===== src/rtl/ps2_defs.sv =====
// rtl/ps2_defs.sv - shared register offsets, frame constants and receiver states for the PS/2 keyboard port
package ps2_defs;

  // Register offsets as decoded from rdaddr[3:2]
  localparam logic [1:0] PS2_REG_DATA   = 2'd0;
  localparam logic [1:0] PS2_REG_STATUS = 2'd1;

  // Start + 8 data + parity + stop
  localparam int PS2_FRAME_LEN = 11;

  typedef enum logic [1:0] {
    RX_IDLE  = 2'd0,
    RX_SHIFT = 2'd1,
    RX_CHECK = 2'd2
  } rx_state_t;

  // Frame is stored with the start bit at [0] and the stop bit at [10]
  function automatic logic frame_ok(input logic [10:0] f);
    return (f[0] == 1'b0) && (f[10] == 1'b1) && ((^f[9:1]) == 1'b1);
  endfunction

endpackage


===== src/rtl/ps2_rx.sv =====
// rtl/ps2_rx.sv - PS/2 device-to-host receiver: synchroniser, falling-edge detect, frame FSM, timeout
module ps2_rx
  import ps2_defs::*;
#(
  parameter int SYNC_STAGES = 2,
  parameter int TIMEOUT     = 50000
) (
  input  logic       clock,
  input  logic       reset,
  input  logic       ps2_clk,
  input  logic       ps2_data,
  output logic       rx_valid,
  output logic [7:0] rx_byte
);

  localparam int TW = $clog2(TIMEOUT + 1);

  logic [SYNC_STAGES-1:0] clk_sync;
  logic [SYNC_STAGES-1:0] data_sync;
  logic                   clk_prev;
  logic                   clk_s;
  logic                   data_s;
  logic                   fall;
  logic [TW-1:0]          tcnt;
  logic                   timed_out;
  rx_state_t              state;
  logic [3:0]             bitcnt;
  logic [10:0]            frame;

  assign clk_s     = clk_sync[SYNC_STAGES-1];
  assign data_s    = data_sync[SYNC_STAGES-1];
  assign fall      = clk_prev & ~clk_s;
  assign timed_out = (tcnt == TW'(TIMEOUT));

  // Bring both PS/2 lines into the clock domain; idle level of the bus is 1
  always_ff @(posedge clock or posedge reset) begin
    if (reset) begin
      clk_sync  <= '1;
      data_sync <= '1;
      clk_prev  <= 1'b1;
    end else begin
      clk_sync  <= {clk_sync[SYNC_STAGES-2:0], ps2_clk};
      data_sync <= {data_sync[SYNC_STAGES-2:0], ps2_data};
      clk_prev  <= clk_s;
    end
  end

  // Cycles since the last ps2_clk falling edge, saturating at TIMEOUT
  always_ff @(posedge clock or posedge reset) begin
    if (reset) begin
      tcnt <= '0;
    end else if (fall) begin
      tcnt <= '0;
    end else if (!timed_out) begin
      tcnt <= tcnt + 1'b1;
    end
  end

  // Frame FSM: bits shift in from the top so the start bit lands at frame[0]
  always_ff @(posedge clock or posedge reset) begin
    if (reset) begin
      state    <= RX_IDLE;
      bitcnt   <= 4'd0;
      frame    <= 11'd0;
      rx_valid <= 1'b0;
      rx_byte  <= 8'd0;
    end else begin
      rx_valid <= 1'b0;
      case (state)
        RX_IDLE: begin
          if (fall && !data_s) begin
            frame  <= {data_s, 10'd0};
            bitcnt <= 4'd1;
            state  <= RX_SHIFT;
          end
        end
        RX_SHIFT: begin
          if (fall) begin
            frame  <= {data_s, frame[10:1]};
            bitcnt <= bitcnt + 4'd1;
            if (bitcnt == 4'(PS2_FRAME_LEN - 1)) begin
              state <= RX_CHECK;
            end
          end else if (timed_out) begin
            state <= RX_IDLE;
          end
        end
        RX_CHECK: begin
          if (frame_ok(frame)) begin
            rx_valid <= 1'b1;
            rx_byte  <= frame[8:1];
          end
          state <= RX_IDLE;
        end
        default: state <= RX_IDLE;
      endcase
    end
  end

endmodule


===== src/rtl/ps2_keyboard_mmio.sv =====
// rtl/ps2_keyboard_mmio.sv - PS/2 keyboard scancode FIFO exposed as a CPU read-only register window
module ps2_keyboard_mmio
  import ps2_defs::*;
#(
  parameter int FIFO_AW     = 3,
  parameter int SYNC_STAGES = 2,
  parameter int TIMEOUT     = 50000
) (
  input  logic        clock,
  input  logic        reset,
  input  logic        ps2_clk,
  input  logic        ps2_data,
  input  logic [31:0] rdaddr,
  input  logic        rden,
  output logic [31:0] dataout,
  output logic        overflow
);

  localparam int DEPTH = 2 ** FIFO_AW;

  logic             rx_valid;
  logic [7:0]       rx_byte;
  logic [7:0]       mem [DEPTH];
  logic [FIFO_AW-1:0] wr_ptr;
  logic [FIFO_AW-1:0] rd_ptr;
  logic [FIFO_AW:0]   count;
  logic [1:0]       sel;
  logic             empty;
  logic             full;
  logic             pop;
  logic             push;
  logic             ovf_set;
  logic             ovf_clr;
  logic             unused_addr;

  assign unused_addr = ^{rdaddr[31:4], rdaddr[1:0]};

  ps2_rx #(
    .SYNC_STAGES(SYNC_STAGES),
    .TIMEOUT    (TIMEOUT)
  ) u_rx (
    .clock   (clock),
    .reset   (reset),
    .ps2_clk (ps2_clk),
    .ps2_data(ps2_data),
    .rx_valid(rx_valid),
    .rx_byte (rx_byte)
  );

  assign sel     = rdaddr[3:2];
  assign empty   = (count == '0);
  assign full    = (count == (FIFO_AW+1)'(DEPTH));
  assign pop     = rden && (sel == PS2_REG_DATA) && !empty;
  // A pop in the same cycle frees the slot, so a push into a full FIFO is fine then
  assign push    = rx_valid && (!full || pop);
  assign ovf_set = rx_valid && full && !pop;
  assign ovf_clr = rden && (sel == PS2_REG_STATUS);

  // Scancode storage; contents are only observable through the head pointer when non-empty
  always_ff @(posedge clock) begin
    if (push) begin
      mem[wr_ptr] <= rx_byte;
    end
  end

  // Pointers and occupancy
  always_ff @(posedge clock or posedge reset) begin
    if (reset) begin
      wr_ptr <= '0;
      rd_ptr <= '0;
      count  <= '0;
    end else begin
      if (push) begin
        wr_ptr <= wr_ptr + 1'b1;
      end
      if (pop) begin
        rd_ptr <= rd_ptr + 1'b1;
      end
      if (push && !pop) begin
        count <= count + 1'b1;
      end else if (pop && !push) begin
        count <= count - 1'b1;
      end
    end
  end

  // Sticky overflow; a drop in the same cycle as a STATUS read keeps it set
  always_ff @(posedge clock or posedge reset) begin
    if (reset) begin
      overflow <= 1'b0;
    end else if (ovf_set) begin
      overflow <= 1'b1;
    end else if (ovf_clr) begin
      overflow <= 1'b0;
    end
  end

  // Read mux; held at zero while reset is asserted
  always_comb begin
    dataout = 32'd0;
    if (!reset) begin
      case (sel)
        PS2_REG_DATA:   dataout = {23'd0, ~empty, (empty ? 8'd0 : mem[rd_ptr])};
        PS2_REG_STATUS: dataout = {16'd0, 8'(count), 6'd0, overflow, empty};
        default:        dataout = 32'd0;
      endcase
    end
  end

endmodule


===== config.mk =====
export PLATFORM = ihp-sg13g2
export DESIGN_NAME = ps2_keyboard_mmio
export DESIGN_NICKNAME = d
export VERILOG_FILES = /design/src/rtl/ps2_defs.sv /design/src/rtl/ps2_rx.sv /design/src/rtl/ps2_keyboard_mmio.sv
export SDC_FILE = /design/constraint.sdc
export NUM_CORES = 1
export LEC_CHECK = 0
export BUFFER_PORTS_ARGS = -buffer_cell sg13g2_buf_4
export CAP_MARGIN = 20
export CORE_MARGIN = 20
export CORE_UTILIZATION = 51
export CTS_BUF_LIST = sg13g2_buf_16
export DETAILED_ROUTE_END_ITERATION = 10
export PLACE_DENSITY = 0.73
export SYNTH_ARGS = -nofsm -noshare
export SYNTH_HDL_FRONTEND = slang
export SYNTH_SLANG_ARGS = --single-unit

===== constraint.sdc =====
create_clock -name clock -period 1.5 [get_ports clock]
set_input_delay 0.15 -clock clock [delete_from_list [all_inputs] [get_ports clock]]
set_output_delay 0.15 -clock clock [all_outputs]
set_load 0.02 [all_outputs]

===== ihp-sg13g2_excerpts/config.mk =====
# Excerpt of ihp-sg13g2/config.mk
# The design's config.mk overrides what is set with ?=.
export DONT_USE_CELLS += \
sg13g2_lgcp_1 \
sg13g2_sighold \
sg13g2_slgcp_1 \
sg13g2_dfrbp_2
export IO_PLACER_V ?= Metal2
export IO_PLACER_H ?= Metal3
export MIN_ROUTING_LAYER    ?= Metal2
export MAX_ROUTING_LAYER    ?= Metal5

===== ihp-sg13g2_excerpts/tech.lef =====
# Excerpt of ihp-sg13g2/lef/sg13g2_tech.lef
LAYER Metal1
  TYPE ROUTING ;
  DIRECTION HORIZONTAL ;
  PITCH 0.42 ;
  WIDTH 0.16 ;
END Metal1
LAYER Metal2
  TYPE ROUTING ;
  DIRECTION VERTICAL ;
  PITCH 0.48 ;
  WIDTH 0.20 ;
END Metal2
LAYER Metal3
  TYPE ROUTING ;
  DIRECTION HORIZONTAL ;
  PITCH 0.42 ;
  WIDTH 0.20 ;
END Metal3
LAYER Metal4
  TYPE ROUTING ;
  DIRECTION VERTICAL ;
  PITCH 0.48 ;
  WIDTH 0.20 ;
END Metal4
LAYER Metal5
  TYPE ROUTING ;
  DIRECTION HORIZONTAL ;
  PITCH 0.42 ;
  WIDTH 0.20 ;
END Metal5
# Excerpt of ihp-sg13g2/lef/sg13g2_stdcell.lef
SITE CoreSite
  CLASS CORE ;
  SIZE 0.48 BY 3.78 ;
END CoreSite

===== ihp-sg13g2_excerpts/setRC.tcl =====
# Excerpt of ihp-sg13g2/setRC.tcl
# Resistance in kohm and capacitance in pF, per um of wire. Final timing uses extracted values instead.
set_layer_rc -layer Metal2 -resistance 2.53519E-03 -capacitance 1.69121E-04
set_layer_rc -layer Metal3 -resistance 1.54329E-03 -capacitance 1.82832E-04
set_layer_rc -layer Metal4 -resistance 6.31424E-04 -capacitance 1.66454E-04
set_layer_rc -layer Metal5 -resistance 6.84051E-04 -capacitance 8.57431E-05
set_wire_rc -signal -resistance 2.07259E-03 -capacitance 1.73072E-04
set_wire_rc -clock -resistance 2.48603E-03 -capacitance 1.44812E-04

===== ihp-sg13g2_excerpts/cells.lib =====
/* Parts of the Liberty data used for synthesis and timing (excerpt, values as in the source). It
   holds, for a selection of cell families, the type with the most instances after synthesis of the
   first run. It also covers part of the worst setup path after layout of the first run. Some of
   that path's arcs have their delay table, with only the index points near the path's slews and
   loads. Where several tables fit an arc's edges, the slowest sets its delay; tables that set no
   delay on this path are left out. Everything else is left out. */
/* ihp-sg13g2/lib/sg13g2_stdcell_typ_1p20V_25C.lib */
library (sg13g2_stdcell_typ_1p20V_25C) {
  delay_model : table_lookup;
  capacitive_load_unit (1,pf);
  leakage_power_unit : "1pW";
  time_unit : "1ns";
  voltage_unit : "1V";
  input_threshold_pct_fall : 50;
  input_threshold_pct_rise : 50;
  nom_temperature : 25;
  nom_voltage : 1.2;
  output_threshold_pct_fall : 50;
  output_threshold_pct_rise : 50;
  slew_lower_threshold_pct_fall : 20;
  slew_lower_threshold_pct_rise : 20;
  slew_upper_threshold_pct_fall : 80;
  slew_upper_threshold_pct_rise : 80;
  operating_conditions (sg13g2_stdcell_typ_1p20V_25C) {
    process : 1;
    temperature : 25;
    voltage : 1.2;
  }
  lu_table_template (TIMING_DELAY_7x7ds1) {
    variable_1 : input_net_transition;
    variable_2 : total_output_net_capacitance;
  }
  cell (sg13g2_a21oi_1) {
    area : 9.072;
    pin (Y) {
      direction : "output";
      function : "!((A1*A2)+B1)";
      timing () {
        related_pin : "A2";
        timing_sense : negative_unate;
        timing_type : combinational;
        cell_rise (TIMING_DELAY_7x7ds1) {
          index_1 ("0.0186, 0.0966, 0.174");
          index_2 ("0.001, 0.0234");
          values ( \
            "0.0549455, 0.186451", \
            "0.0831245, 0.219637", \
            "0.100136, 0.247476" \
          );
        }
      }
    }
    pin (A1) {
      direction : "input";
      capacitance : 0.00301392;
      rise_capacitance : 0.00298592;
      fall_capacitance : 0.00304192;
    }
    pin (A2) {
      direction : "input";
      capacitance : 0.00304949;
      rise_capacitance : 0.00309582;
      fall_capacitance : 0.00300316;
    }
    pin (B1) {
      direction : "input";
      capacitance : 0.00287829;
      rise_capacitance : 0.0029488;
      fall_capacitance : 0.00280779;
    }
  }
  cell (sg13g2_buf_1) {
    area : 7.2576;
    cell_leakage_power : 110.317;
    pin (X) {
      direction : "output";
      function : "A";
    }
    pin (A) {
      direction : "input";
      capacitance : 0.00226339;
      rise_capacitance : 0.00229273;
      fall_capacitance : 0.00223405;
    }
  }
  cell (sg13g2_buf_4) {
    area : 14.5152;
    pin (X) {
      direction : "output";
      function : "A";
      timing () {
        related_pin : "A";
        timing_sense : positive_unate;
        timing_type : combinational;
        cell_fall (TIMING_DELAY_7x7ds1) {
          index_1 ("0.0186, 0.0966, 0.174");
          index_2 ("0.001, 0.0936, 0.156");
          values ( \
            "0.0624446, 0.126646, 0.162059", \
            "0.0998451, 0.165055, 0.200625", \
            "0.124525, 0.191821, 0.227359" \
          );
        }
      }
    }
    pin (A) {
      direction : "input";
      capacitance : 0.00370215;
      rise_capacitance : 0.0038592;
      fall_capacitance : 0.00354511;
    }
  }
  cell (sg13g2_dfrbpq_1) {
    area : 48.9888;
    cell_leakage_power : 510.516;
    pin (Q) {
      direction : "output";
      function : "IQ";
    }
    pin (CLK) {
      direction : "input";
      capacitance : 0.00276968;
      rise_capacitance : 0.00296935;
      fall_capacitance : 0.00253673;
    }
    pin (D) {
      direction : "input";
      capacitance : 0.00141962;
      rise_capacitance : 0.00140953;
      fall_capacitance : 0.00142972;
    }
    pin (RESET_B) {
      direction : "input";
      capacitance : 0.00508666;
      rise_capacitance : 0.00509659;
      fall_capacitance : 0.00507838;
    }
    ff (IQ,IQN) {
      clear : "RESET_B'";
      clocked_on : "CLK";
      next_state : "D";
    }
  }
  cell (sg13g2_dfrbpq_2) {
    area : 50.8032;
    pin (Q) {
      direction : "output";
      function : "IQ";
      timing () {
        related_pin : "CLK";
        timing_sense : non_unate;
        timing_type : rising_edge;
        cell_rise (TIMING_DELAY_7x7ds1) {
          index_1 ("0.0186, 0.0966, 0.174");
          index_2 ("0.0468, 0.078");
          values ( \
            "0.239245, 0.282804", \
            "0.276785, 0.320311", \
            "0.302456, 0.345941" \
          );
        }
      }
    }
    pin (CLK) {
      direction : "input";
      capacitance : 0.00277906;
      rise_capacitance : 0.00297907;
      fall_capacitance : 0.00254571;
    }
    pin (D) {
      direction : "input";
      capacitance : 0.00142328;
      rise_capacitance : 0.00141333;
      fall_capacitance : 0.00143324;
    }
    pin (RESET_B) {
      direction : "input";
      capacitance : 0.00513072;
      rise_capacitance : 0.00514108;
      fall_capacitance : 0.00512209;
    }
    ff (IQ,IQN) {
      clear : "RESET_B'";
      clocked_on : "CLK";
      next_state : "D";
    }
  }
  cell (sg13g2_mux2_1) {
    area : 18.144;
    cell_leakage_power : 246.339;
    pin (X) {
      direction : "output";
      function : "(!S*A0)+(S*A1)";
    }
    pin (A0) {
      direction : "input";
      capacitance : 0.00278055;
      rise_capacitance : 0.00282301;
      fall_capacitance : 0.00273808;
    }
    pin (A1) {
      direction : "input";
      capacitance : 0.00288461;
      rise_capacitance : 0.0029269;
      fall_capacitance : 0.00284232;
    }
    pin (S) {
      direction : "input";
      capacitance : 0.00505031;
      rise_capacitance : 0.00509659;
      fall_capacitance : 0.00500403;
    }
  }
  cell (sg13g2_mux4_1) {
    area : 38.1024;
    pin (X) {
      direction : "output";
      function : "(A0*(!S0*!S1))+(A1*(S0*!S1))+(A2*(!S0*S1))+(A3*(S0*S1))";
      timing () {
        related_pin : "S0";
        timing_sense : negative_unate;
        timing_type : combinational;
        when : "(A2 * !A3 * S1)";
        cell_fall (TIMING_DELAY_7x7ds1) {
          index_1 ("0.0186, 0.0966, 0.174, 0.3294");
          index_2 ("0.001, 0.0234");
          values ( \
            "0.194835, 0.275779", \
            "0.234428, 0.315231", \
            "0.259685, 0.3404", \
            "0.296848, 0.377372" \
          );
        }
      }
    }
    pin (A0) {
      direction : "input";
      capacitance : 0.0027824;
      rise_capacitance : 0.00282588;
      fall_capacitance : 0.00273892;
    }
    pin (A1) {
      direction : "input";
      capacitance : 0.00275974;
      rise_capacitance : 0.00280055;
      fall_capacitance : 0.00271894;
    }
    pin (A2) {
      direction : "input";
      capacitance : 0.00278105;
      rise_capacitance : 0.0028228;
      fall_capacitance : 0.0027393;
    }
    pin (A3) {
      direction : "input";
      capacitance : 0.00284281;
      rise_capacitance : 0.00288339;
      fall_capacitance : 0.00280222;
    }
    pin (S0) {
      direction : "input";
      capacitance : 0.00824878;
      rise_capacitance : 0.00983066;
      fall_capacitance : 0.0066669;
    }
    pin (S1) {
      direction : "input";
      capacitance : 0.00501805;
      rise_capacitance : 0.0050733;
      fall_capacitance : 0.0049628;
    }
  }
  cell (sg13g2_o21ai_1) {
    area : 9.072;
    pin (Y) {
      direction : "output";
      function : "!((A1+A2)*B1)";
      timing () {
        related_pin : "A2";
        timing_sense : negative_unate;
        timing_type : combinational;
        cell_fall (TIMING_DELAY_7x7ds1) {
          index_1 ("0.0186, 0.0966");
          index_2 ("0.001, 0.0234");
          values ( \
            "0.0393224, 0.133673", \
            "0.0625656, 0.168741" \
          );
        }
      }
    }
    pin (A1) {
      direction : "input";
      capacitance : 0.00337155;
      rise_capacitance : 0.00346418;
      fall_capacitance : 0.00327892;
    }
    pin (A2) {
      direction : "input";
      capacitance : 0.0033406;
      rise_capacitance : 0.00352754;
      fall_capacitance : 0.00315366;
    }
    pin (B1) {
      direction : "input";
      capacitance : 0.00320963;
      rise_capacitance : 0.00329962;
      fall_capacitance : 0.00311964;
    }
  }
}

# [Word-level counts from Yosys, hierarchy flattened]
# Memories as Yosys holds them, arrays and structs flattened.
# Cells that the tools add are included.
# W data, S select, Z words.
[totals] output_inout_bits=33 mem_count=1 inputBits=37 elab_cells=86 ram_bits=64 register_bits=58
[memory_table] name="mem" depth=8 word_bits=8 read_ports=1 rd_clocked_by_memory_dff=0 write_ports=1 line_no="ps2_keyboard_mmio.sv:23" rtl="logic [7:0] mem [DEPTH];"
[op_classes] eq_ne=11 addsub=6 muxes=24 n_reduce_logical=27 bitwise_logic=4
[op_table] operator="$mux W16" count=2
[op_table] operator="$pmux W12 S2" count=1
[op_table] operator="$mux W11" count=2
[op_table] operator="$pmux W11 S2" count=1
[op_table] operator="$add A16 B1 Y16 const B" count=1
[op_table] operator="$eq A16 B16 Y1 const B" count=1
[op_table] operator="$mux W4" count=4
[op_table] operator="$mux W12" count=1
[op_table] operator="$logic_and A1 B1 Y1" count=11
[op_table] operator="$reduce_xor A9 Y1" count=1
[op_table] operator="$add A4 B1 Y4 const B" count=2
[op_table] operator="$eq A4 B4 Y1 const B" count=2
[op_table] operator="$mux W2" count=4
[op_table] operator="$mux W8" count=1
[op_table] operator="$pmux W4 S2" count=1
[op_table] operator="$add A3 B1 Y3 const B" count=2
[op_table] operator="$mux W1" count=6
[op_table] operator="$ne A2 B1 Y1 const B" count=3
[op_table] operator="$reduce_and A3 Y1" count=2
[op_table] operator="$reduce_bool A2 Y1" count=3
[op_table] operator="$logic_not A1 Y1" count=5
[op_table] operator="$eq A2 B1 Y1 const B" count=2
[op_table] operator="$logic_not A2 Y1" count=2
[op_table] operator="$logic_not A4 Y1" count=1
[op_table] operator="9 further kinds" count=11

# [Depth between registers and ports, before layout]
# Gate-level depths: netlist of the first run.
[logic_depth] depth_word=9 ltp_mapped=8 depth_no_buf=5

# [Cells and area by module]
# From an unflattened synthesis of the first run, not the netlist that was laid out.
[unflattened] cells_unflattened=491 hier_area_um2=10541.5
[by_module_without_submodules] mod="ps2_keyboard_mmio" area_each_um2=6764.0 seq_area_each_um2=3674.2 cells_each=293 n_inst=1
[by_module_without_submodules] mod="ps2_rx" area_each_um2=3777.5 seq_area_each_um2=2302.5 cells_each=198 n_inst=1

# [Least setup slack after synthesis of the first run]
# Ideal clock, no wire load.
[synth_timing] path_type="register to output" from="register rd_ptr[0]" to="output port dataout[2]" path_slack_ns=0.377 arrival_time_ns=0.973 path_stages_with_launch=6 t_required_ns=1.350 path_buffers=2 cell_sequence="dfrbpq_1 > buf_2 > buf_4 > mux4_1 > nand2_1 > a21oi_1"
[synth_between] elab_chain_cells=4
[synth_rtl] item="start: declaration" line_no="ps2_keyboard_mmio.sv:25" rtl="logic [FIFO_AW-1:0] rd_ptr;"
[synth_rtl] item="start signal: assignment" line_no="ps2_keyboard_mmio.sv:77" rtl="rd_ptr <= rd_ptr + 1'b1;"
[synth_rtl] item="$mem_v2 Z8 W8"
[synth_rtl] item="$mux W8" line_no="ps2_keyboard_mmio.sv:103" rtl="PS2_REG_DATA: dataout = {23'd0, ~empty, (empty ? 8'd0 : mem[rd_ptr])};"
[synth_rtl] item="$pmux W12 S2" line_no="ps2_keyboard_mmio.sv:102" rtl="case (sel)"
[synth_rtl] item="$mux W12" line_no="ps2_keyboard_mmio.sv:101" rtl="if (!reset) begin"
[synth_rtl] item="end: declaration" line_no="ps2_keyboard_mmio.sv:15" rtl="output logic [31:0] dataout,"
# Every way passes these cells.

# [Final worst setup path of the first run]
[layout_timing] from="register rd_ptr[0]" to="output port dataout[1]"
# Same word-level chain as after synthesis.

# [Cells and area after synthesis of the first run, for the excerpt's cell types]
[synth_cell_usage] lib_cell="dfrbpq_1" count=122 area_um2=5976.6
[synth_cell_usage] lib_cell="mux2_1" count=74 area_um2=1342.7
[synth_cell_usage] lib_cell="buf_1" count=35 area_um2=254.0
[synth_cell_usage] lib_cell="mux4_1" count=16 area_um2=609.6
[synth_cell_usage] lib_cell="a21oi_1" count=12 area_um2=108.9
[synth_cell_usage] lib_cell="buf_4" count=8 area_um2=116.1
[synth_cell_usage] lib_cell="o21ai_1" count=8 area_um2=72.6
[synth_cell_usage] lib_cell="types not in the excerpt (25)" count=208 area_um2=1997.3
[synth_cell_usage] lib_cell="all cells" count=483 area_um2=10477.8

# [Cell delays on the worst setup path of the routed design of the first run]
# Extracted parasitics: loads include the wires, and delays are computed at the effective capacitance, not at the whole load.
[layout_launch] path_type="register to output" launch_clk_at_ns=0.2807
[layout_path_arcs] lib_cell="dfrbpq_2" pins="CLK to Q" edges="rise to rise" input_wire_delay_ns=0.0000 input_transition_ns=0.0193 fanout=6 load_cap_pF=0.0608 arc_delay_ns=0.2583
[layout_path_arcs] lib_cell="buf_4" pins="A to X" edges="rise to rise" input_wire_delay_ns=0.0008 input_transition_ns=0.1300 fanout=7 load_cap_pF=0.1001 arc_delay_ns=0.2048
[layout_path_arcs] lib_cell="mux4_1" pins="S0 to X" edges="rise to fall" input_wire_delay_ns=0.0024 input_transition_ns=0.1120 fanout=1 load_cap_pF=0.0052 arc_delay_ns=0.2546
[layout_path_arcs] lib_cell="a21oi_1" pins="A2 to Y" edges="fall to rise" input_wire_delay_ns=0.0001 input_transition_ns=0.0444 fanout=1 load_cap_pF=0.0056 arc_delay_ns=0.0919
[layout_path_arcs] lib_cell="o21ai_1" pins="A2 to Y" edges="rise to fall" input_wire_delay_ns=0.0001 input_transition_ns=0.0738 fanout=1 load_cap_pF=0.0043 arc_delay_ns=0.0709
[layout_path_arcs] lib_cell="buf_4" pins="A to X" edges="fall to fall" input_wire_delay_ns=0.0000 input_transition_ns=0.0528 fanout=1 load_cap_pF=0.0225 arc_delay_ns=0.0937
[layout_path_end] arrival_time_ns=1.2587 t_required_ns=1.3500 path_slack_ns=0.0913

==> results by group, run 1 <==
Run status
  – Status: finished, violations left
  – Failing checks: max-fanout violations

Floorplanning
  – Die Ht: between 150 and 200 µm
  – Placeable Area: between 20,000 and 25,000 µm²
  – Ports: 70
  – Initial core utilization: 52.4%
  – Tap cells: 0
  – Row Count: 37
  – DIE WIDTH: approximately 180 µm
  – Full die area: around 34,000 µm²

Clocking
  – CTS tree: built
  – CTS buffer count: 49
  – CTS Sinks: approximately 120
  – Clock Root Buffer: buf_16
  – Clk slew on worst S/H paths: 0.02 ns
  – Worst skew pair latency: between 0.2 and 0.3 ns
  – Htree depth: 5
  – CTS Buffer Depth: 3

STA
  – RSZ-0062 raised after global routing: false
  – Setup TNS: 0 ns
  – Final Hold Vio Count: 0
  – FMAX: ~700 MHz
  – Final Critical Period: approximately 1.4 ns
  – Hold slack: 0.106 ns
  – Max-slew headroom: between 70% and 80%
  – Pins over their fanout limit: 1
  – Final-report setup violation count: 0
  – Worst Tran Pin Value: about 0.54 ns
  – Final period utilization: between 90% and 100%
  – Final setup skew: 0.00629 ns
  – Count of final max-slew check failures: 0

Route
  – Metal4 WL: 540 µm
  – Total Wirelength: 16.4 mm
  – Metal2 Routed Length: 9.22 mm
  – Routed length per placed instance: 26.0 µm
  – Vias per inst: ~5.9
  – Metal3 routed WL: 6.62 mm
  – DRT antenna net count: 0
  – Drt pass-1 iters: 4
  – DR iter-0 viols: 209
  – Total number of vias: around 3,700
  – Drc violations: 0

GRT
  – Metal3 Track Usage GR: 9.94%
  – First-pass GRT wire length: 26.1 mm
  – Largest net degree at the start of global routing: 17
  – Total grt overflow: 0
  – Metal2 GRT Util: a little under a fifth
  – Initial antenna violation count: 0
  – Metal4 usage: 0%
  – Vias in the first global route: 3,894
  – All-Layer GR Usage: between 6 and 7%
  – Gr busiest metal: Metal2

Power and ir drop
  – Clock network fraction of total power: around 50%
  – Worst IR Drop VDD: roughly 0.0077 V
  – Internal power: 0.0104 W
  – Power Dens Cells: 931 nW/µm²
  – Switching portion of total power: 17.8%
  – Seq pwr share: 40.3%
  – P_sw: ~0.0022 W
  – Combinational share of power: roughly a tenth
  – Pleak: ~530 nW

Setup path
  – CP Data Required Time: about 1.4 ns
  – Arrival time worst endpoint: 1.26 ns
  – Worst Setup SP: rd_ptr[0]
  – R2r startpoint: count[0]
  – Critical path startpoint category: flip-flop
  – Max Fanout on Critical Path: 7
  – Setup CP Type: flip-flop to output pin
  – Critical Path Sink Type: output pin

Place
  – # port buffers: 19
  – Final GP Congestion: between 0.4 and 0.5
  – Hpwl dp: about 11 mm
  – Placed insts: 573

Synthesis
  – Ys flop type: dfrbpq_1
  – Register area share after synthesis: a little under three fifths
  – Syn_area_per_cell: ~22 µm²
  – Synth Register Bits: between 100 and 150
  – Syn Inst Count: 483
  – Distinct cells, synth: 32
  – YS warnings: 1
  – Synthesized area: roughly 10,000 µm²

Layout
  – Nets: about 660
  – Ant. Diodes: 0
  – Fraction of layout cells with a size suffix above 1: about 14%
  – Area Growth Syn to Fin: 29.3%
  – Layout Cells excl Fill: 630

Job
  – Max_cap viols: 0

Worst hold path
  – Min-Delay Path Class: primary input to flip-flop
  – Hold path startpoint: rdaddr[2]
[flip-flops by register name (all words and copies together), names as in the netlist, 3 cells and up]
name,flops
wr_ptr,3
u_rx.bitcnt,4
rd_ptr,3
mem,64
u_rx.rx_byte,8
count,4
u_rx.tcnt,16
u_rx.frame,11
[timing repair]
action                                 CTS  global route
gates resized for setup                  3             5
endpoints found under the hold margin    2             0
pin swaps                                0             0
setup endpoints to repair                7             9
hold buffers                             2             0
setup buffers                            0             0
[area by class of cell]
cell class | instances | area, µm²
Inverter | 24 | 131
Fill cell | 847 | 6460
Tie cell | 84 | 610
Clock inverter | 6 | 32.7
Timing Repair Buffer | 67 | 702
Multi-Input combinational cell | 278 | 3870
Clock buffer | 49 | 2220
Sequential cell | 122 | 5980
[metal layers]
metal	vias to the layer above	part of all wire (%)
Metal5	-	0
Metal4	0	3.3
Metal3	85	40
Metal2	1676	56
Metal1	1950	-
[cell usage in the layout (no fill, tap or decap), types with 2 or more instances in the layout]
master	instances
a21oi_1	12
dlygate4sd3_1	2
tiehi	64
inv_1	30
nand2b_1	10
dfrbpq_2	2
buf_1	33
nor3_2	2
nor4_2	3
nor3_1	7
and2_1	10
nor2b_1	7
nand2_1	28
a22oi_1	10
mux2_1	74
dfrbpq_1	120
xor2_1	16
mux4_1	16
o21ai_1	8
a21oi_2	2
nand3_1	9
a21o_1	2
nand4_1	11
buf_2	8
or2_1	3
buf_16	49
nor4_1	2
xnor2_1	17
tielo	20
nor2_1	25
buf_4	23
[metrics by stage]
step                      area (µm²)  total power [W]  util (%)  worst slack, ns
final                          13500           0.0126      67.7           0.0913
after global routing           13500           0.0130      67.7          0.00986
after CTS                      13500           0.0127      67.6          0.00115
after detailed placement       11200          0.00640      56.1            0.123
after global placement         11200          0.00634      56.1            0.134
after floorplan                11100          0.00616         -            0.125
[synthesized netlist by cell type, types with 11 or more instances]
| cell | instances | share of area, % |
|---|---|---|
| xnor2_1 | 17 | 2.4 |
| xor2_1 | 16 | 2.2 |
| nand4_1 | 11 | 1.1 |
| dfrbpq_1 | 122 | 57 |
| nor2_1 | 25 | 1.7 |
| inv_1 | 24 | 1.2 |
| mux4_1 | 16 | 5.8 |
| nand2_1 | 28 | 1.9 |
| mux2_1 | 74 | 13 |
| buf_2 | 14 | 1.2 |
| buf_1 | 35 | 2.4 |
| a21oi_1 | 12 | 1.0 |
[kinds of logic after synthesis]
logic type      after synthesis  share of synthesized area (%)
compound gates               34                           3.29
flops                       122                           57.0
mux                          90                           18.6
buf+inv                      81                           5.99
simple gates                121                           10.3
xor+xnor                     33                           4.57
other cells                   2                          0.139
[worst max-delay path, stage by stage, from the launching register on]
cell	delay, ns
dfrbpq_2	0.26
buf_4	0.20
mux4_1	0.25
a21oi_1	0.09
o21ai_1	0.07
buf_4	0.09
[power by group through the flow]
stage                     clock, W  combinational [W]  sequential (W)
after detailed placement         0            0.00130         0.00509
after floorplan                  0            0.00118         0.00498
after CTS                  0.00626            0.00132         0.00508
final                      0.00621            0.00132         0.00508
after global placement           0            0.00126         0.00508
after global routing       0.00642            0.00141         0.00512
[path summary, 6_finish.rpt]
check                                         to  slack (ns)  depth (start not counted)
worst min-delay path                    overflow        0.11                          4
min in group asynchronous              wr_ptr[2]        0.26                          2
worst max-delay path                  dataout[1]        0.09                          5
worst min register to register  u_rx.clk_sync[1]        0.19                          0
worst max register to register         mem[6][0]        0.17                          5
max in group asynchronous         u_rx.bitcnt[2]        0.87                          4
No activity file was read; power rests on OpenSTA's default activity.
==> run 2, diff against run 1 <==
- PLACE_DENSITY: 0.73 -> 0.76
- clock period: 1.5 -> 1.2 ns (I/O delays scaled with it)
==> results by group, run 2 (same netlist as run 1, synthesis figures left out) <==
Layout
  – # fillers: 766 (-9.6%)
  – Nets: 680 (+2.6%)
  – Leading registers by flop count: mem (64), u_rx.tcnt (16), u_rx.frame (11)
  – Most frequent cells in the layout: dfrbpq_1 (115), mux2_1 (74), tiehi (64)
  – Fraction of layout cells with a size suffix above 1: 19.2% (+4.9 points)
  – Area Growth Syn to Fin: 33.4%
  – Ant. Diodes: 0 (unchanged)
  – Most common cell after layout, fill and taps aside: dfrbpq_1
  – Max reg flops: 64 (unchanged)
  – Layout Cells excl Fill: 647 (+2.7%)
  – Largest Register: mem
  – Final Util: 69.9% (+2.1 points)

STA
  – Final Critical Period: 1.31 ns
  – FMAX: around 760 MHz
  – Final setup skew: 0.0121 ns (+0.00579 ns)
  – Final Hold Vio Count: 0 (unchanged)
  – Count of final max-slew check failures: 0 (unchanged)
  – RSZ-0062 raised after global routing: true
  – Final-report setup violation count: 8 (+8)
  – Pins over their fanout limit: 1 (unchanged)
  – Final period utilization: 110%
  – Worst Setup Slack, final: -0.115 ns (-0.206 ns)
  – Worst Tran Pin Value: 0.236 ns (-0.308 ns)
  – Max-slew headroom: 90.6% (+12 points)

Job
  – Max_cap viols: 0 (unchanged)

Floorplanning
  – Die Ht: 183 µm (unchanged)
  – Row Count: 37 (unchanged)
  – Ports: 70 (unchanged)
  – Placeable Area: 20,000 µm² (unchanged)
  – Initial core utilization: 52.4% (unchanged)
  – Full die area: 33,600 µm² (unchanged)
  – DIE WIDTH: 183 µm (unchanged)
  – Tap cells: 0 (unchanged)

Route
  – Drc violations: 0 (unchanged)
  – Max Used Layer: Metal5
  – Metal4 WL: 441 µm (-18%)
  – Metal3 routed WL: 6.95 mm (+4.9%)
  – Vias per inst: 5.89 (about the same)
  – DRT antenna net count: 0 (unchanged)
  – Total number of vias: 3,811 (+2.7%)
  – Total Wirelength: 18.2 mm (+11%)
  – Drt pass-1 iters: 4 (unchanged)
  – Metal2 Routed Length: 10.8 mm (+17%)
  – DR iter-0 viols: 176 (-16%)
  – Routed length per placed instance: 28.1 µm (+8.0%)

Clocking
  – Clk slew on worst S/H paths: 0.02 ns (about the same)
  – CTS tree: built
  – Htree depth: 5 (unchanged)
  – CTS Sinks: 122 (unchanged)
  – Clock Root Buffer: buf_16
  – CTS buffer count: 49 (unchanged)
  – CTS Buffer Depth: 3 (unchanged)
  – Worst skew pair latency: 0.29 ns (about the same)

Power and ir drop
  – Power Dens Cells: 1150 nW/µm² (+23%)
  – Worst IR Drop VDD: 0.0123 V (+59%)
  – Pleak: 520 nW (-1.6%)

Setup path
  – R2r startpoint: count[0]
  – Max Fanout on Critical Path: 5 (-2)
  – CP Data Required Time: 1.08 ns (-0.27 ns)
  – Critical path startpoint category: flip-flop
  – Slowest CP cell: dfrbpq_2
  – CP top delay family: buffers and inverters
  – Reg2reg end: mem[3][2]
  – Setup CP Type: flip-flop to output pin
  – R2r setup slk: 0.05 ns (-0.12 ns)
  – Cells on worst reg2reg path: 6 (+1)
  – CP Depth: 5 (unchanged)
  – Critical Path Sink Type: output pin
  – Arrival time worst endpoint: 1.19 ns (-0.07 ns)
  – Crit-path cells: buf_8, mux4_1, a21oi_2, o21ai_1, buf_4
  – Worst path bufs/invs: 2 (unchanged)
  – Max incr delay on CP: 0.23 ns (-0.03 ns)

Place
  – Final GP Congestion: 0.481 (+1.5%)
  – Hpwl dp: 11.8 mm (+6.2%)
  – Placed insts: 581 (+1.4%)
  – Pre-CTS setup slack: -0.00357 ns (-0.127 ns)
  – # port buffers: 19 (unchanged)

Worst hold path
  – Min-Delay Path Class: primary input to flip-flop
  – Worst Hold End: overflow
  – Hold path startpoint: rdaddr[2]
  – Hold path depth: 4 (unchanged)

GRT
  – Largest net degree at the start of global routing: 17 (unchanged)
  – Vias in the first global route: 4,151 (+6.6%)
  – Initial antenna violation count: 0 (unchanged)
  – Total grt overflow: 0 (unchanged)
  – First-pass GRT wire length: 28.7 mm (+9.9%)
  – All-Layer GR Usage: 7.52% (+0.70 points)

Run status
  – Failing checks: max-fanout violations, negative setup slack
  – Status: finished, violations left
## run 2: worst max-delay path by stage
stage | startpoint | to | slack (ns)
after detailed placement | rdaddr[3] | mem[3][1] | -0.004
after CTS | rd_ptr[0] | dataout[1] | -0.14
after global placement | rdaddr[3] | mem[3][7] | 0.04
after floorplan | rd_ptr[0] | dataout[2] | 0.11
after global routing | rd_ptr[0] | dataout[0] | -0.18
final | rd_ptr[0] | dataout[1] | -0.11
## run 2: area by class of cell
type | count | area (µm²) | area share, %
Sequential cell | 122 | 5990 | 42.9
Multi-Input combinational cell | 278 | 3950 | 28.2
Clock buffer | 49 | 2220 | 15.9
Timing Repair Buffer | 84 | 1040 | 7.45
Tie cell | 84 | 610 | 4.36
Inverter | 24 | 132 | 0.948
Clock inverter | 6 | 32.7 | 0.234
## run 2: worst register-to-register path: cells and delay by family (launching register included)
family	cells	stage delay [ns]
mux	1	0.19
simple gates	3	0.39
buf+inv	1	0.16
flops	1	0.20
compound gates	1	0.10
## run 2: metrics by stage
step | area (µm²) | TNS (ns) | total power [W] | hold WS, ns
CTS | 13900 | -0.870 | 0.0160 | 0.0655
detailed placement | 11400 | -0.00357 | 0.00807 | 0.189
finish | 14000 | -0.685 | 0.0161 | 0.0791
floorplan | 11100 | 0 | 0.00770 | 0.171
global route | 14000 | -1.27 | 0.0165 | 0.0911
global placement | 11400 | 0 | 0.00799 | 0.184
## run 2: timing repair
item                       4_1_cts  5_1_grt
hold endpoints to repair         2        0
setup buffers                    7        3
gates resized for setup         16       20
hold buffers                     2        0
pin swaps                        2        7
setup endpoints to repair       10       67
## run 2: power by group
group	switching, W	internal (W)
clock	0.00188	0.00591
sequential	0.000297	0.00606
combinational	0.000747	0.00116
total	0.00293	0.0131
## run 2: routing by layer
| metal | global-route usage (%) | up-vias |
|---|---|---|
| Metal1 | - | 1994 |
| Metal2 | 20.6 | 1733 |
| Metal3 | 10.3 | 81 |
| Metal4 | 0.376 | 3 |
| Metal5 | 0 | - |
==> run 3, diff against run 2 <==
==> constraint.sdc (replaced) <==
create_clock -name clock -period 1.2 [get_ports clock]
set_input_delay 0.24 -clock clock [delete_from_list [all_inputs] [get_ports clock]]
set_output_delay 0.24 -clock clock [all_outputs]
set_load 0.02 [all_outputs]
==> results by group, run 3 (same netlist as run 1, synthesis figures left out) <==
Power and ir drop
  – Worst IR Drop VDD: 0.0208 V (+69%)
  – Combinational share of power: 11.9% (about the same)
  – Pleak: 513 nW (-1.2%)
  – Clock network fraction of total power: 48.7% (about the same)
  – Internal power: 0.0132 W (+0.19%)
  – Switching portion of total power: 18.3% (+0.063 points)
  – Seq pwr share: 39.4% (-0.2 points)
  – Power Dens Cells: 1140 nW/µm² (-0.35%)
  – P_sw: 0.00295 W (+0.62%)

Clocking
  – CTS buffer count: 49 (unchanged)
  – Clk slew on worst S/H paths: 0.02 ns (about the same)
  – Clock Root Buffer: buf_16
  – Worst skew pair latency: 0.29 ns (about the same)
  – CTS Buffer Depth: 3 (unchanged)
  – CTS Sinks: 122 (unchanged)
  – CTS tree: built
  – Htree depth: 5 (unchanged)

GRT
  – First-pass GRT wire length: 28.9 mm (+0.63%)
  – Initial antenna violation count: 0 (unchanged)
  – Largest net degree at the start of global routing: 17 (unchanged)
  – Total grt overflow: 0 (unchanged)
  – Vias in the first global route: 4,129 (-0.53%)
  – All-Layer GR Usage: 7.58% (+0.067 points)

Floorplanning
  – Die Ht: 183 µm (unchanged)
  – Tap cells: 0 (unchanged)
  – DIE WIDTH: 183 µm (unchanged)
  – Placeable Area: 20,000 µm² (unchanged)
  – Full die area: 33,600 µm² (unchanged)
  – Initial core utilization: 52.4% (unchanged)
  – Ports: 70 (unchanged)
  – Row Count: 37 (unchanged)

Route
  – DR iter-0 viols: 234 (+33%)
  – Metal4 WL: 409 µm (-7.3%)
  – Drt pass-1 iters: 4 (unchanged)
  – Total Wirelength: 18.6 mm (+2.1%)
  – Vias per inst: 5.97 (+1.3%)
  – Metal3 routed WL: 6.90 mm (-0.63%)
  – Total number of vias: 3,920 (+2.9%)
  – DRT antenna net count: 0 (unchanged)
  – Metal2 Routed Length: 11.2 mm (+4.5%)
  – Routed length per placed instance: 28.2 µm (+0.56%)
  – Drc violations: 0 (unchanged)

Layout
  – Nets: 690 (+1.5%)
  – Leading registers by flop count: mem (64), u_rx.tcnt (16), u_rx.frame (11)
  – # fillers: 786 (+2.6%)
  – Ant. Diodes: 0 (unchanged)
  – Largest Register: mem
  – Most common cell after layout, fill and taps aside: dfrbpq_1
  – Max reg flops: 64 (unchanged)
  – Area Growth Syn to Fin: 34.2%
  – Final Util: 70.3% (+0.44 points)
  – Fraction of layout cells with a size suffix above 1: 19.6% (+0.47 points)
  – Most frequent cells in the layout: dfrbpq_1 (111), mux2_1 (74), tiehi (64)

STA
  – RSZ-0062 raised after global routing: true
  – Final setup skew: 0.0188 ns (+0.00674 ns)
  – Final Hold Vio Count: 0 (unchanged)
  – Worst Tran Pin Value: 0.291 ns (+0.0552 ns)
  – Pins over their fanout limit: 1 (unchanged)
  – Final Critical Period: 1.43 ns (+0.113 ns)
  – Worst Setup Slack, final: -0.228 ns (-0.113 ns)
  – Max-slew headroom: 88.4% (-2.2 points)
  – Final-report setup violation count: 10 (+2)
  – Final period utilization: 119% (+9.4 points)
  – FMAX: 700 MHz (-7.9%)
  – Count of final max-slew check failures: 0 (unchanged)

Setup path
  – Crit-path cells: buf_8, mux4_1, nor2b_2, a21oi_2, o21ai_1, buf_4
  – Critical path startpoint category: flip-flop
  – Arrival time worst endpoint: 1.19 ns (about the same)
  – Critical Path Sink Type: output pin
  – Slowest CP cell: mux4_1
  – Setup CP Type: flip-flop to output pin
  – Max Fanout on Critical Path: 6 (+1)
  – Max incr delay on CP: 0.22 ns (about the same)
  – CP Data Required Time: 0.96 ns (-0.12 ns)

Run status
  – Status: finished, violations left
  – Failing checks: max-fanout violations, negative setup slack

Place
  – Hpwl dp: 11.5 mm (-2.1%)
  – # port buffers: 19 (unchanged)
  – Pre-CTS setup slack: -0.0442 ns (-0.0406 ns)
  – Final GP Congestion: 0.477 (-0.83%)

Job
  – Max_cap viols: 0 (unchanged)

Worst hold path
  – Min-Delay Path Class: primary input to flip-flop
[run 3: cell types whose count changed in the layout (fill, tap and decap cells not counted), moves of 2 or more]
cell,change
dfrbpq_2,+4
nand2_1,-2
dfrbpq_1,-4
nor3_1,+2
buf_4,-4
dlygate4sd3_1,-2
buf_2,+3
buf_1,+11
nor3_2,-2
nand2_2,+2
[run 3: worst paths after layout]
| path | start | endpoint | slack, ns | depth (start not counted) |
|---|---|---|---|---|
| max | rd_ptr[0] | dataout[1] | -0.23 | 6 |
| min | ps2_data | u_rx.data_sync[0] | 0.08 | 2 |
| max reg2reg | count[2] | mem[0][3] | 0 | 9 |
| min reg2reg | u_rx.data_sync[0] | u_rx.data_sync[1] | 0.19 | 0 |
| max in group asynchronous | reset | u_rx.tcnt[13] | 0.60 | 4 |
| min in group asynchronous | reset | u_rx.rx_byte[1] | 0.23 | 2 |
[run 3: final cells by class]
type | instances | area [µm²] | area share, %
clock inverters | 6 | 32.7 | 0.232
tie cells | 84 | 610 | 4.33
flip-flops and latches | 122 | 6000 | 42.6
inverters | 24 | 132 | 0.942
repair buffers | 94 | 1130 | 8.01
clock buffers | 49 | 2220 | 15.8
multi-input cells | 278 | 3940 | 28.0
[run 3: critical path: cells and delay by family (launching register included)]
kind                   cells  cell delay, ns
buffers and inverters      2            0.22
multiplexers               1            0.22
flip-flops                 1            0.18
AO/OA/AOI/OAI              2            0.16
AND/OR/NAND/NOR            1            0.13
[run 3: metal layers]
metal	vias up	share of wire (%)	GRT usage, %
Metal2	1825	61	21.3
Metal5	-	0	0
Metal4	0	2.2	0.121
Metal1	2016	-	-
Metal3	79	37	10.3
[run 3: stage by stage]
| stage | instances | hold WS, ns | area, µm² | setup TNS [ns] | power [W] |
|---|---|---|---|---|---|
| after global placement | 591 | 0.186 | 11500 | -0.406 | 0.00800 |
| after CTS | 650 | 0.0664 | 13900 | -1.77 | 0.0160 |
| final | 657 | 0.0805 | 14100 | -1.61 | 0.0161 |
| after detailed placement | 591 | 0.188 | 11500 | -0.971 | 0.00806 |
| after floorplan | 565 | 0.184 | 11100 | 0 | 0.00771 |
| after global routing | 657 | 0.0567 | 14100 | -2.37 | 0.0165 |
[run 3: power by group through the flow]
stage | combinational (W) | sequential (W) | clock (W)
detailed placement | 0.00172 | 0.00635 | 0
finish | 0.00192 | 0.00635 | 0.00784
global placement | 0.00167 | 0.00633 | 0
global route | 0.00204 | 0.00638 | 0.00808
floorplan | 0.00149 | 0.00622 | 0
CTS | 0.00183 | 0.00633 | 0.00786
[run 3: timing repair]
item,CTS,global route
hold buffers,0,0
pin swaps,8,11
gates resized for setup,22,24
endpoints found under the setup margin,9,41
gates cloned,0,0
setup buffers,4,7
